[src/rtl/beg_task_queue.sv]
// Receive-side task queue for the scheduler begin path: captures non-zero task
// IDs from the begin mux and dispatches them in arrival order (FWFT, valid/ready).
module beg_task_queue #(
  parameter int ID_W  = 4,
  parameter int DEPTH = 8,
  parameter int PTR_W = 3
) (
  input  logic             clk,
  input  logic             rst,
  input  logic             beg_sel,
  input  logic [ID_W-1:0]  beg_id,
  input  logic             disp_ready,
  output logic             disp_valid,
  output logic [ID_W-1:0]  disp_id,
  output logic [PTR_W:0]   count,
  output logic             full,
  output logic             empty,
  output logic             ovf
);

  logic [ID_W-1:0]  mem_q [DEPTH];
  logic [PTR_W-1:0] wrPtr_q, wrPtr_d;
  logic [PTR_W-1:0] rdPtr_q, rdPtr_d;
  logic [PTR_W:0]   count_q, count_d;
  logic             ovf_q, ovf_d;
  logic             pushReq, push, pop;

  assign empty      = (count_q == '0);
  assign full       = (count_q == (PTR_W+1)'(DEPTH));
  assign count      = count_q;
  assign ovf        = ovf_q;
  assign disp_valid = ~empty;
  assign disp_id    = empty ? '0 : mem_q[rdPtr_q];

  // ID 0 means "no task", so a select with a zero ID is not a request.
  assign pushReq = beg_sel & (beg_id != '0);
  assign pop     = disp_valid & disp_ready;
  assign push    = pushReq & (~full | pop);

  always_comb begin
    wrPtr_d = wrPtr_q;
    rdPtr_d = rdPtr_q;
    count_d = count_q;
    ovf_d   = ovf_q | (pushReq & full & ~pop);
    if (push) wrPtr_d = wrPtr_q + PTR_W'(1);
    if (pop)  rdPtr_d = rdPtr_q + PTR_W'(1);
    case ({push, pop})
      2'b10:   count_d = count_q + (PTR_W+1)'(1);
      2'b01:   count_d = count_q - (PTR_W+1)'(1);
      default: count_d = count_q;
    endcase
  end

  always_ff @(posedge clk) begin
    if (rst) begin
      wrPtr_q <= '0;
      rdPtr_q <= '0;
      count_q <= '0;
      ovf_q   <= 1'b0;
    end else begin
      wrPtr_q <= wrPtr_d;
      rdPtr_q <= rdPtr_d;
      count_q <= count_d;
      ovf_q   <= ovf_d;
    end
  end

  // Storage is intentionally left uncleared by reset.
  always_ff @(posedge clk) begin
    if (push && !rst) mem_q[wrPtr_q] <= beg_id;
  end

endmodule
[config.mk]
export PLATFORM = ihp-sg13g2
export DESIGN_NAME = beg_task_queue
export DESIGN_NICKNAME = d
export VERILOG_FILES = /design/src/rtl/beg_task_queue.sv
export SDC_FILE = /design/constraint.sdc
export NUM_CORES = 1
export LEC_CHECK = 0
export BUFFER_PORTS_ARGS = -buffer_cell sg13g2_buf_2
export CAP_MARGIN = 10
export CORE_AREA = 18 18 104 107
export DETAILED_ROUTE_END_ITERATION = 8
export DIE_AREA = 0 0 122 125
export PLACE_DENSITY = 0.78
export SYNTH_ARGS = -nofsm -noshare
export SYNTH_HDL_FRONTEND = slang
export SYNTH_SLANG_ARGS = --single-unit
[constraint.sdc]
create_clock -name clk -period 1.38 [get_ports clk]
set_input_delay 0.207 -clock clk [delete_from_list [all_inputs] [get_ports clk]]
set_output_delay 0.207 -clock clk [all_outputs]
set_load 0.02 [all_outputs]
==> parameters.txt, run 1 <==
Parameter                              Value

Outcome
  Outcome ... finished clean

STA
  Unrepaired setup endpoints after global routing ... yes
  Post-route setup TNS ... 0 ns
  Transition time at the pin with the least slew margin ... 0.338 ns
  Maximum operating frequency ... 0.758 GHz
  Part of the cycle the worst path needs ... 0.956
  Hold violation count in the final report ... 0
  Max-fanout violation count ... 0
  Post-Route Skew ... around 0.0068 ns
  Max Slew Vio Count ... 0
  Number of setup violations in the final report ... 0
  Post-layout minimum cycle time ... 1.32 ns
  Worst slew slack as a fraction of its limit ... 0.865

Logic synthesis
  Syn Std Cell Area ... 0.00412 mm2
  Synth Area per Inst ... 21.7 um2
  Simple-gate area share of the yosys netlist ... 0.143
  Post-synthesis cell type count ... 28
  Post-synthesis xor/xnor area fraction ... 0.0176
  Synth Flop Type ... sg13g2_dfrbpq_1
  Number of warnings reported in the yosys synthesis log ... 1
  Fraction of synthesized cell area taken by the top area cell type ... 0.547
  Register bit total from synthesis ... 46
  Area fraction in compound gates after synthesis ... 0.0432
  Portion of the post-synthesis area used by sequential elements ... 0.547
  Instance count of the mapped netlist ... 190
  Largest cells by area after synthesis ... sg13g2_dfrbpq_1 55%, sg13g2_mux2_1 14%, sg13g2_mux4_1 7.4%, sg13g2_nand2_1 2.8%, sg13g2_nor2_1 2.3%
  Synth top cells by count ... 46 x sg13g2_dfrbpq_1, 32 x sg13g2_mux2_1, 16 x sg13g2_nand2_1
  Most instantiated library cell after synthesis ... sg13g2_dfrbpq_1
  Multiplexer area fraction after synthesis ... 0.215
  Cell type contributing the most total cell area after synthesis ... sg13g2_dfrbpq_1
  Largest family of logic cells by synthesized area ... multiplexers

Worst setup path
  CP Data Required Time ... 1.17 ns
  Crit path cell chain ... buf_1, nor3_1, and2_2, a21oi_1, buf_2
  Sort of element at the start of the critical path ... flop
  Worst path max stage delay ... 0.20 ns
  CP max FO ... 8
  Worst Path Class, Setup ... reg2out
  Slowest CP cell ... sg13g2_dfrbpq_1
  Crit path capture type ... primary output
  Worst EP arrival ... 1.11 ns

Pwr
  Design internal power ... ~0.0026 W
  Proportion of power drawn by combinational gates ... 0.183
  Sw Share ... 0.207
  Largest vdd supply drop ... 5300 uV
  Power share of the clock group ... 0.161
  Static Leak ... approximately 190 nW
  Sw Pwr ... 0.000686 W
  Power density of the placed cells ... just under 700 mW/mm2
  Sequential cell fraction of total power ... 0.656

Cells and area
  Area Overhead vs Synth ... 16.6%
  Share of layout cells above drive strength 1 ... 0.129
  Final core utilization ... 0.646
  NumNets Final ... 279
  Number of inserted diodes ... 0

CTS
  Clk slew on worst S/H paths ... about 0.05 ns
  Clock sink count ... 46
  Root Buffer ... sg13g2_buf_4
  Number of H-tree levels ... 3
  TritonCTS clock tree ... built
  # hold bufs at CTS ... 0
  Number of buffers created by CTS ... 9
  Insertion delay of the later-clocked pin in the worst-skew pair ... about 0.23 ns
  Max Buffers Root-to-Sink ... 2

Placed design
  Port Buffers ... 19
  Sum of net half-perimeters after detailed placement ... 4.92 mm
  RePlAce Congestion ... ~0.48

Detailed routing
  Remaining routing DRC violations ... 0
  Avg WL per Cell ... approximately 24 um
  Vias/cell ... ~5.7
  Length of the first detailed-routing pass in iterations ... 4
  Total via count after detailed routing ... 1548
  Routed wire length ... 6.45 mm
  Starting DRC count in detailed routing ... 70
  Number of nets still failing antenna checks after routing ... 0

Global routing
  Remaining Overflow, GRT ... 0
  Antenna violations before repair ... 0
  Number of global-route vias before repair ... around 1600
  Wire length of the first global-routing pass ... 10.2 mm
  GRT Total Usage ... 0.0625
  Pin count of the biggest net entering global routing ... 9

Floorplanning
  Horizontal die dimension ... 122 um
  Floorplan die height ... around 130 um
  Tapcells ... 0
  Count of pins on the block boundary ... 20
  Std cell rows ... 23
  Die Outline Area ... 0.0153 mm2
  Initial cell density of the core ... 0.554
  CORE AREA ... 0.00743 mm2

Worst hold path
  Path type of the worst min-delay path ... in2reg

Run
  Max Cap Viol ... 0
[metrics by stage]
| step | total power [W] | setup slack, ns | hold WS, ns | instances | instance area, um2 |
|---|---|---|---|---|---|
| 3_5_place_dp | 0.00279 | 0.0991 | 0.300 | 258 | 4630 |
| 5_1_grt | 0.00345 | -0.0506 | 0.274 | 271 | 4800 |
| 3_3_place_gp | 0.00277 | 0.127 | 0.283 | 258 | 4630 |
| 4_1_cts | 0.00332 | 0.0130 | 0.260 | 269 | 4770 |
| 6_report | 0.00331 | 0.0604 | 0.267 | 271 | 4800 |
| 2_1_floorplan | 0.00260 | 0.187 | 0.299 | 235 | 4440 |
[repair_timing]
item | in CTS | in global routing
setup buffers | 0 | 2
hold endpoints to repair | 0 | 0
endpoints found under the setup margin | 0 | 20
resized for setup | 0 | 2
[worst max-delay path: cells and delay by family, from the launching register on]
family,cells,cell delay (ns)
AND/OR/NAND/NOR,2,0.37
buffers and inverters,2,0.25
flip-flops,1,0.20
AO/OA/AOI/OAI,1,0.06
[logic make-up after synthesis]
family	after synthesis
xor gates and xnor gates	5
muxes	40
AOI/OAI and AO/OA	16
and+or+nand+nor	66
other	1
DFF	46
buffers and inverters	16
[power groups by stage]
stage	Sequential (W)	Clock, W	Combinational (W)
after floorplan	0.00217	0	0.000428
after global placement	0.00219	0	0.000581
after detailed placement	0.00220	0	0.000594
after CTS	0.00217	0.000546	0.000600
after global routing	0.00218	0.000599	0.000664
final	0.00217	0.000534	0.000604
[state kept, by name, summed over array words and instances (netlist names), named ones only]
name and flops:
rdPtr_q 3, wrPtr_q 3, count 4, ovf 1
mem_q 32
[routing by layer]
| layer | global-route usage | routed length (um) |
|---|---|---|
| Metal2 | 0.152 | 3460 |
| Metal3 | 0.102 | 2910 |
| Metal4 | 0 | 77 |
| Metal5 | 0 | 0 |
[worst paths after layout]
| check | start | endpoint | slack, ns | cells past startpoint |
|---|---|---|---|---|
| max reg2reg | count[2] | mem_q[3][0] | 0.07 | 4 |
| min | rst | wrPtr_q[0] | 0.27 | 3 |
| max | count[1] | disp_id[2] | 0.06 | 5 |
| min reg2reg | ovf | ovf | 0.31 | 2 |
[final cells by class]
cell class	count	area, um2
multi-input combinational	127	1730
timing repair buffer	35	312
tie	46	334
clock buffer	9	131
sequential	46	2250
fill	363	2630
inverter	6	34.5
clock inverter	2	10.9
[layout by cell type (no fill, tap or decap), types with 5 or more instances in the layout]
| master | n |
|---|---|
| sg13g2_dfrbpq_1 | 46 |
| sg13g2_nor2_1 | 13 |
| sg13g2_nand3_1 | 5 |
| sg13g2_nand2_1 | 16 |
| sg13g2_buf_1 | 12 |
| sg13g2_a21oi_1 | 6 |
| sg13g2_mux2_1 | 32 |
| sg13g2_nand2b_1 | 8 |
| sg13g2_a221oi_1 | 6 |
| sg13g2_mux4_1 | 8 |
| sg13g2_buf_2 | 20 |
| sg13g2_buf_4 | 12 |
| sg13g2_inv_1 | 7 |
| sg13g2_tiehi | 46 |
No activity file was read; power rests on OpenSTA's default activity.
==> inputs of run 2 (changes only) <==
==> config.mk (replaced) <==
export PLATFORM = ihp-sg13g2
export DESIGN_NAME = beg_task_queue
export DESIGN_NICKNAME = d
export VERILOG_FILES = /design/src/rtl/beg_task_queue.sv
export SDC_FILE = /design/constraint.sdc
export NUM_CORES = 1
export LEC_CHECK = 0
export ABC_AREA = 1
export BUFFER_PORTS_ARGS = -buffer_cell sg13g2_buf_2
export CAP_MARGIN = 10
export CORE_AREA = 18 18 121 124
export DETAILED_ROUTE_END_ITERATION = 8
export DIE_AREA = 0 0 139 142
export RECOVER_POWER = 25
export SYNTH_ARGS = -nofsm -noshare
export SYNTH_HDL_FRONTEND = slang
export SYNTH_SLANG_ARGS = --single-unit
==> parameters.txt, run 2 <==
Parameter                              Value

Logic synthesis
  Portion of the post-synthesis area used by sequential elements ... 0.547 (about the same)
  Instance count of the mapped netlist ... 260 (was 190)
  Area fraction in compound gates after synthesis ... 0.165 (was 0.0432)
  Synth Area per Inst ... 15.8 um2 (was 21.7 um2)
  Cell type contributing the most total cell area after synthesis ... sg13g2_dfrbpq_1 (unchanged)
  Number of warnings reported in the yosys synthesis log ... 1 (unchanged)
  Fraction of synthesized cell area taken by the top area cell type ... 0.547 (about the same)
  Multiplexer area fraction after synthesis ... 0.0176 (was 0.215)
  Post-synthesis cell type count ... 26 (was 28)
  Post-synthesis xor/xnor area fraction ... 0.0106 (was 0.0176)
  Register bit total from synthesis ... 46 (unchanged)
  Simple-gate area share of the yosys netlist ... 0.196 (was 0.143)
  Largest cells by area after synthesis ... sg13g2_dfrbpq_1 55%, sg13g2_o21ai_1 9.0%, sg13g2_nand2_1 7.9%, sg13g2_a21oi_1 4.6%, sg13g2_inv_1 4.4% (was sg13g2_dfrbpq_1 55%, sg13g2_mux2_1 14%, sg13g2_mux4_1 7.4%, sg13g2_nand2_1 2.8%, sg13g2_nor2_1 2.3%)
  Syn Std Cell Area ... 0.00412 mm2 (about the same)
  Most instantiated library cell after synthesis ... sg13g2_dfrbpq_1 (unchanged)
  Synth Flop Type ... sg13g2_dfrbpq_1 (unchanged)
  Largest family of logic cells by synthesized area ... simple AND/OR/NAND/NOR gates (was multiplexers)
  Synth top cells by count ... 46 x sg13g2_dfrbpq_1, 45 x sg13g2_nand2_1, 41 x sg13g2_o21ai_1 (was 46 x sg13g2_dfrbpq_1, 32 x sg13g2_mux2_1, 16 x sg13g2_nand2_1)

Floorplanning
  Die Outline Area ... 0.0197 mm2 (was 0.0153 mm2)
  CORE AREA ... 0.0105 mm2 (was 0.00743 mm2)
  Count of pins on the block boundary ... 20 (unchanged)
  Floorplan die height ... 142 um (was 125 um)
  Initial cell density of the core ... 0.393 (was 0.554)
  Horizontal die dimension ... 139 um (was 122 um)
  Std cell rows ... 27 (was 23)
  Tapcells ... 0 (unchanged)

Global routing
  GRT Total Usage ... 0.0499 (was 0.0625)
  Wire length of the first global-routing pass ... 10.7 mm (was 10.2 mm)
  Remaining Overflow, GRT ... 0 (unchanged)
  Antenna violations before repair ... 0 (unchanged)
  Number of global-route vias before repair ... 1801 (was 1643)
  Pin count of the biggest net entering global routing ... 9 (unchanged)

Cells and area
  Register name with the most flops ... mem_q (unchanged)
  Most frequent standard cell in the layout excluding fill and tap cells ... sg13g2_tiehi
  Share of layout cells above drive strength 1 ... 0.157 (was 0.129)
  Number of inserted diodes ... 0 (unchanged)
  NumNets Final ... 353 (was 279)
  Most frequent cells in the layout ... 46 x sg13g2_tiehi, 45 x sg13g2_nand2_1, 44 x sg13g2_dfrbpq_1 (was 46 x sg13g2_dfrbpq_1, 46 x sg13g2_tiehi, 32 x sg13g2_mux2_1)
  Final core utilization ... 0.466 (was 0.646)
  Area Overhead vs Synth ... 18.5% (was 16.6%)
  # fillers ... 651 (was 363)
  Largest register FFs ... 32 (unchanged)

Worst setup path
  Worst path bufs/invs ... 3 (was 2)
  Worst EP arrival ... 1.12 ns (was 1.11 ns)
  Slowest CP cell ... sg13g2_dfrbpq_2 (was sg13g2_dfrbpq_1)
  CP Data Required Time ... 1.17 ns (about the same)
  Crit path capture type ... primary output (unchanged)
  Sort of element at the start of the critical path ... flop (unchanged)
  Most frequent CP cell ... sg13g2_buf_2
  Worst Path Class, Setup ... reg2out (unchanged)
  Worst path top cell family by delay ... buffers and inverters (was simple AND/OR/NAND/NOR gates)
  Worst path max stage delay ... 0.22 ns (was 0.20 ns)
  CP max FO ... 5 (was 8)
  Crit path cell chain ... buf_1, buf_2, mux2_1, a22oi_1, a221oi_1, buf_2 (was buf_1, nor3_1, and2_2, a21oi_1, buf_2)

CTS
  TritonCTS clock tree ... built (unchanged)
  Root Buffer ... sg13g2_buf_4 (unchanged)
  Clock sink count ... 46 (unchanged)
  Number of buffers created by CTS ... 9 (unchanged)
  # hold bufs at CTS ... 0 (unchanged)
  Insertion delay of the later-clocked pin in the worst-skew pair ... 0.23 ns (about the same)
  Number of H-tree levels ... 3 (unchanged)
  Clk slew on worst S/H paths ... 0.05 ns (about the same)
  Max Buffers Root-to-Sink ... 2 (unchanged)

Detailed routing
  Wire length on Metal2 ... 3.81 mm (was 3.46 mm)
  Starting DRC count in detailed routing ... 76 (was 70)
  Total via count after detailed routing ... 1776 (was 1548)
  Wire length on Metal3 ... 2.79 mm (was 2.91 mm)
  Metal4 WL post-DR ... 24 um (was 77 um)
  Vias/cell ... 5.15 (was 5.71)
  Length of the first detailed-routing pass in iterations ... 3 (was 4)
  Number of nets still failing antenna checks after routing ... 0 (unchanged)
  Routed wire length ... 6.63 mm (was 6.45 mm)
  Avg WL per Cell ... 19.2 um (was 23.8 um)
  Remaining routing DRC violations ... 0 (unchanged)

STA
  Minimum hold slack ... 0.153 ns (was 0.267 ns)
  Post-route setup TNS ... 0 ns (unchanged)
  Hold violation count in the final report ... 0 (unchanged)
  Unrepaired setup endpoints after global routing ... yes (unchanged)
  Transition time at the pin with the least slew margin ... 0.213 ns (was 0.338 ns)
  Post-layout minimum cycle time ... 1.33 ns (was 1.32 ns)
  Number of setup violations in the final report ... 0 (unchanged)
  Post-Route Skew ... 0.00557 ns (was 0.00681 ns)
  Maximum operating frequency ... 0.754 GHz (was 0.758 GHz)
  Max Slew Vio Count ... 0 (unchanged)
  Part of the cycle the worst path needs ... 0.961 (was 0.956)
  Worst slew slack as a fraction of its limit ... 0.915 (was 0.865)
  Max-fanout violation count ... 0 (unchanged)

Pwr
  Sw Share ... 0.227 (was 0.207)
  Design internal power ... 0.00254 W (was 0.00262 W)
  Post-layout total power ... 0.00329 W (was 0.00331 W)
  Sequential cell fraction of total power ... 0.654 (was 0.656)
  Sw Pwr ... 0.000746 W (was 0.000686 W)
  Static Leak ... 365 nW (was 189 nW)
  Power share of the clock group ... 0.162 (was 0.161)
  Largest vdd supply drop ... 5890 uV (was 5300 uV)
  Proportion of power drawn by combinational gates ... 0.184 (was 0.183)
  Power density of the placed cells ... 673 mW/mm2 (was 689 mW/mm2)

Outcome
  Outcome ... finished clean (unchanged)

Run
  Max Cap Viol ... 0 (unchanged)

Placed design
  Sum of net half-perimeters after detailed placement ... 5.03 mm (was 4.92 mm)
  RePlAce Congestion ... 0.475 (was 0.477)
  Port Buffers ... 19 (unchanged)

Worst hold path
  Path type of the worst min-delay path ... in2reg (unchanged)
[run 2: cell types whose count changed after synthesis, moves of 4 or more]
cell	before	now
sg13g2_nor4_1	4	0
sg13g2_nand2b_1	8	4
sg13g2_nand2_2	0	7
sg13g2_o21ai_1	4	41
sg13g2_inv_1	5	33
sg13g2_mux2_1	32	4
sg13g2_a21oi_1	6	21
sg13g2_a22oi_1	0	4
sg13g2_nand4_1	4	0
sg13g2_and2_1	4	0
sg13g2_mux4_1	8	0
sg13g2_nand2_1	16	45
[run 2: power groups by stage]
stage	clock [W]	combinational (W)	sequential [W]
3_5_place_dp	0	0.000609	0.00217
6_report	0.000532	0.000605	0.00215
5_1_grt	0.000599	0.000687	0.00217
4_1_cts	0.000551	0.000611	0.00215
3_3_place_gp	0	0.000598	0.00217
2_1_floorplan	0	0.000403	0.00217
[run 2: kinds of logic after synthesis]
kind of cell / count (synthesis)
and+or+nand+nor: 93
AOI/OAI and AO/OA: 71
DFF: 46
buffers and inverters: 42
muxes: 4
xor gates and xnor gates: 3
other: 1
[run 2: layout make-up]
cell class              instances  area, um2  area share
clock inverters                 2       10.9     0.00223
flip-flops and latches         46       2260       0.462
inverters                      35        196      0.0401
clock buffers                   9        131      0.0268
multi-input cells             171       1610       0.330
tie cells                      46        334      0.0684
repair buffers                 36        343      0.0703
[run 2: path summary, 6_finish.rpt]
kind,from,end,slack [ns],cells past startpoint
max,flop,disp_id[1],0.05,6
min,beg_id[2],mem_q[6][2],0.15,3
max reg2reg,count[1],mem_q[0][2],0.09,10
min reg2reg,rdPtr_q[2],flop,0.28,1
[run 2: tightest hold or removal path, cell delays in order]
cell and delay (ns):
sg13g2_buf_2 0.06, sg13g2_nand2_1 0.04, sg13g2_o21ai_1 0.04
[run 2: repair_timing]
action                                  CTS  global route
resized for setup                         1            10
pin swaps                                 0             5
hold endpoints to repair                  0             0
cloned                                    0             0
endpoints found under the setup margin    4            17
setup buffers                             0             5
[run 2: layer usage]
| layer | up-vias | global-route usage | part of all wire |
|---|---|---|---|
| Metal4 | 0 | 0 | 0.0036 |
| Metal2 | 749 | 0.129 | 0.58 |
| Metal1 | 1019 | - | - |
| Metal5 | - | 0 | 0 |
| Metal3 | 8 | 0.0774 | 0.42 |
[run 2: stage by stage]
stage / setup slack, ns / instances / cell area, um2
floorplan: 0.129 / 305 / 4450
global placement: 0.0830 / 329 / 4680
detailed placement: 0.0867 / 329 / 4680
CTS: 0.00720 / 340 / 4820
global route: -0.0417 / 345 / 4880
finish: 0.0536 / 345 / 4880
==> inputs of run 3 (changes only) <==
--- a/config.mk
+++ b/config.mk
@@ -8,9 +8,11 @@
 export ABC_AREA = 1
 export BUFFER_PORTS_ARGS = -buffer_cell sg13g2_buf_2
 export CAP_MARGIN = 10
-export CORE_AREA = 18 18 121 124
+export CORE_AREA = 20 20 123 126
 export DETAILED_ROUTE_END_ITERATION = 8
-export DIE_AREA = 0 0 139 142
+export DIE_AREA = 0 0 143 146
+export GPL_ROUTABILITY_DRIVEN = 0
+export PLACE_DENSITY = 0.63
 export RECOVER_POWER = 25
 export SYNTH_ARGS = -nofsm -noshare
 export SYNTH_HDL_FRONTEND = slang
==> parameters.txt, run 3 (same netlist as run 2, synthesis figures left out) <==
Parameter                              Value

Cells and area
  Largest register FFs ... 32 (unchanged)
  NumNets Final ... 350 (was 353)
  Register name with the most flops ... mem_q (unchanged)
  Number of inserted diodes ... 0 (unchanged)
  Number of cells in the finished layout apart from fillers ... 342 (was 345)
  Design area ... 0.00483 mm2 (was 0.00488 mm2)
  Most frequent cells in the layout ... 46 x sg13g2_tiehi, 45 x sg13g2_nand2_1, 42 x sg13g2_dfrbpq_1 (was 46 x sg13g2_tiehi, 45 x sg13g2_nand2_1, 44 x sg13g2_dfrbpq_1)
  Area Overhead vs Synth ... 17.2% (was 18.5%)
  Share of layout cells above drive strength 1 ... 0.146 (was 0.157)
  Most frequent standard cell in the layout excluding fill and tap cells ... sg13g2_tiehi (unchanged)

STA
  Max-fanout violation count ... 0 (unchanged)
  Post-layout minimum cycle time ... 1.30 ns (was 1.33 ns)
  Post-route setup TNS ... 0 ns (unchanged)
  Worst slew slack as a fraction of its limit ... 0.869 (was 0.915)
  Post-Route Skew ... 0.00426 ns (was 0.00557 ns)
  Transition time at the pin with the least slew margin ... 0.327 ns (was 0.213 ns)
  Max Slew Vio Count ... 0 (unchanged)
  Hold violation count in the final report ... 0 (unchanged)
  Minimum hold slack ... 0.148 ns (was 0.153 ns)
  Unrepaired setup endpoints after global routing ... no (was yes)
  Maximum operating frequency ... 0.769 GHz (was 0.754 GHz)
  Part of the cycle the worst path needs ... 0.942 (was 0.961)
  Number of setup violations in the final report ... 0 (unchanged)

Floorplanning
  Initial cell density of the core ... 0.393 (unchanged)
  Floorplan die height ... 146 um (was 142 um)
  CORE AREA ... 0.0105 mm2 (unchanged)
  Die Outline Area ... 0.0209 mm2 (was 0.0197 mm2)
  Horizontal die dimension ... 143 um (was 139 um)
  Count of pins on the block boundary ... 20 (unchanged)
  Std cell rows ... 27 (unchanged)
  Tapcells ... 0 (unchanged)

CTS
  Number of H-tree levels ... 3 (unchanged)
  TritonCTS clock tree ... built (unchanged)
  Clock sink count ... 46 (unchanged)
  Number of buffers created by CTS ... 9 (unchanged)
  Root Buffer ... sg13g2_buf_4 (unchanged)
  Max Buffers Root-to-Sink ... 2 (unchanged)
  # hold bufs at CTS ... 0 (unchanged)
  Clk slew on worst S/H paths ... 0.04 ns (was 0.05 ns)
  Insertion delay of the later-clocked pin in the worst-skew pair ... 0.23 ns (about the same)

Detailed routing
  Length of the first detailed-routing pass in iterations ... 4 (was 3)
  Starting DRC count in detailed routing ... 98 (was 76)
  Vias/cell ... 5.27 (was 5.15)
  Remaining routing DRC violations ... 0 (unchanged)
  Number of nets still failing antenna checks after routing ... 0 (unchanged)
  Avg WL per Cell ... 20.1 um (was 19.2 um)
  Total via count after detailed routing ... 1802 (was 1776)
  Routed wire length ... 6.86 mm (was 6.63 mm)

Worst setup path
  CP Data Required Time ... 1.17 ns (about the same)
  Slowest CP cell ... sg13g2_dfrbpq_2 (unchanged)
  Most frequent CP cell ... sg13g2_buf_8 (was sg13g2_buf_2)
  Worst Path Class, Setup ... reg2out (unchanged)
  Register-to-register path setup slack ... 0.13 ns (was 0.09 ns)
  Worst path bufs/invs ... 3 (unchanged)
  Crit path capture type ... primary output (unchanged)
  Sort of element at the start of the critical path ... flop (unchanged)
  Crit path cell chain ... buf_8, buf_8, a21oi_1, o21ai_1, a221oi_1, buf_2 (was buf_1, buf_2, mux2_1, a22oi_1, a221oi_1, buf_2)
  CP max FO ... 8 (was 5)
  Worst EP arrival ... 1.09 ns (was 1.12 ns)
  Worst path max stage delay ... 0.21 ns (was 0.22 ns)
  Worst path top cell family by delay ... compound AO/OA/AOI/OAI gates (was buffers and inverters)

Global routing
  Wire length of the first global-routing pass ... 11.0 mm (was 10.7 mm)
  GRT Total Usage ... 0.0484 (was 0.0499)
  Number of global-route vias before repair ... 1858 (was 1801)
  Pin count of the biggest net entering global routing ... 9 (unchanged)
  Remaining Overflow, GRT ... 0 (unchanged)
  Antenna violations before repair ... 0 (unchanged)

Outcome
  Outcome ... finished clean (unchanged)

Placed design
  Number of cells after detailed placement ... 328 (was 329)
  Placed Area ... 0.00467 mm2 (was 0.00468 mm2)
  Port Buffers ... 19 (unchanged)
  Sum of net half-perimeters after detailed placement ... 5.16 mm (was 5.03 mm)

Pwr
  Power density of the placed cells ... 681 mW/mm2 (was 673 mW/mm2)
  Static Leak ... 366 nW (was 365 nW)
  Largest vdd supply drop ... 6850 uV (was 5890 uV)

Worst hold path
  Path type of the worst min-delay path ... in2reg (unchanged)

Run
  Max Cap Viol ... 0 (unchanged)
run 3: worst reg2reg max path, stage by stage, from the launching register on:
cell and delay, ns:
sg13g2_dfrbpq_2 0.21, sg13g2_nor2_2 0.06, sg13g2_nand3_1 0.20, sg13g2_nand3_1 0.19, sg13g2_nor2_1 0.09, sg13g2_a21oi_2 0.10, sg13g2_nand2_2 0.06, sg13g2_nand2_2 0.04
sg13g2_nand2_1 0.05, sg13g2_nand2_1 0.04, sg13g2_nor2b_1 0.09
run 3: per-layer routing:
layer,vias up,wire length [um],GRT usage
Metal1,1008,-,-
Metal2,778,3640,0.117
Metal5,-,0,0
Metal3,16,3130,0.0799
Metal4,0,86,0
run 3: through the flow:
step,util,worst slack (ns),total power [W]
2_1_floorplan,-,0.129,0.00257
3_3_place_gp,0.445,0.104,0.00277
3_5_place_dp,0.445,0.0755,0.00278
4_1_cts,0.459,0.0139,0.00332
5_1_grt,0.460,0.00160,0.00345
6_report,0.460,0.0800,0.00329
run 3: final cells by class:
cell class | count | area [um2]
clock buffer | 9 | 131
inverter | 35 | 196
multi-input combinational | 171 | 1590
timing repair buffer | 33 | 299
fill | 660 | 5660
sequential | 46 | 2260
tie | 46 | 334
clock inverter | 2 | 10.9
run 3: final timing paths:
kind              startpoint           to  cells after the start
hold reg to reg          ovf          ovf                      2
hold / removal     beg_id[1]  mem_q[6][1]                      3
setup reg to reg    count[1]     count[3]                     10
setup / recovery        flop   disp_id[3]                      6
run 3: repair_timing:
action,CTS,global route
gates resized for setup,1,6
setup buffers,0,3
endpoints found under the hold margin,0,0
pin swaps,0,6
setup endpoints to repair,4,18
run 3: report_power, final:
part / total, W / switching [W] / internal, W
sequential: 0.00215 / 0.0000846 / 0.00207
clock: 0.000536 / 0.000292 / 0.000244
combinational: 0.000596 / 0.000373 / 0.000223
total: 0.00329 / 0.000750 / 0.00254
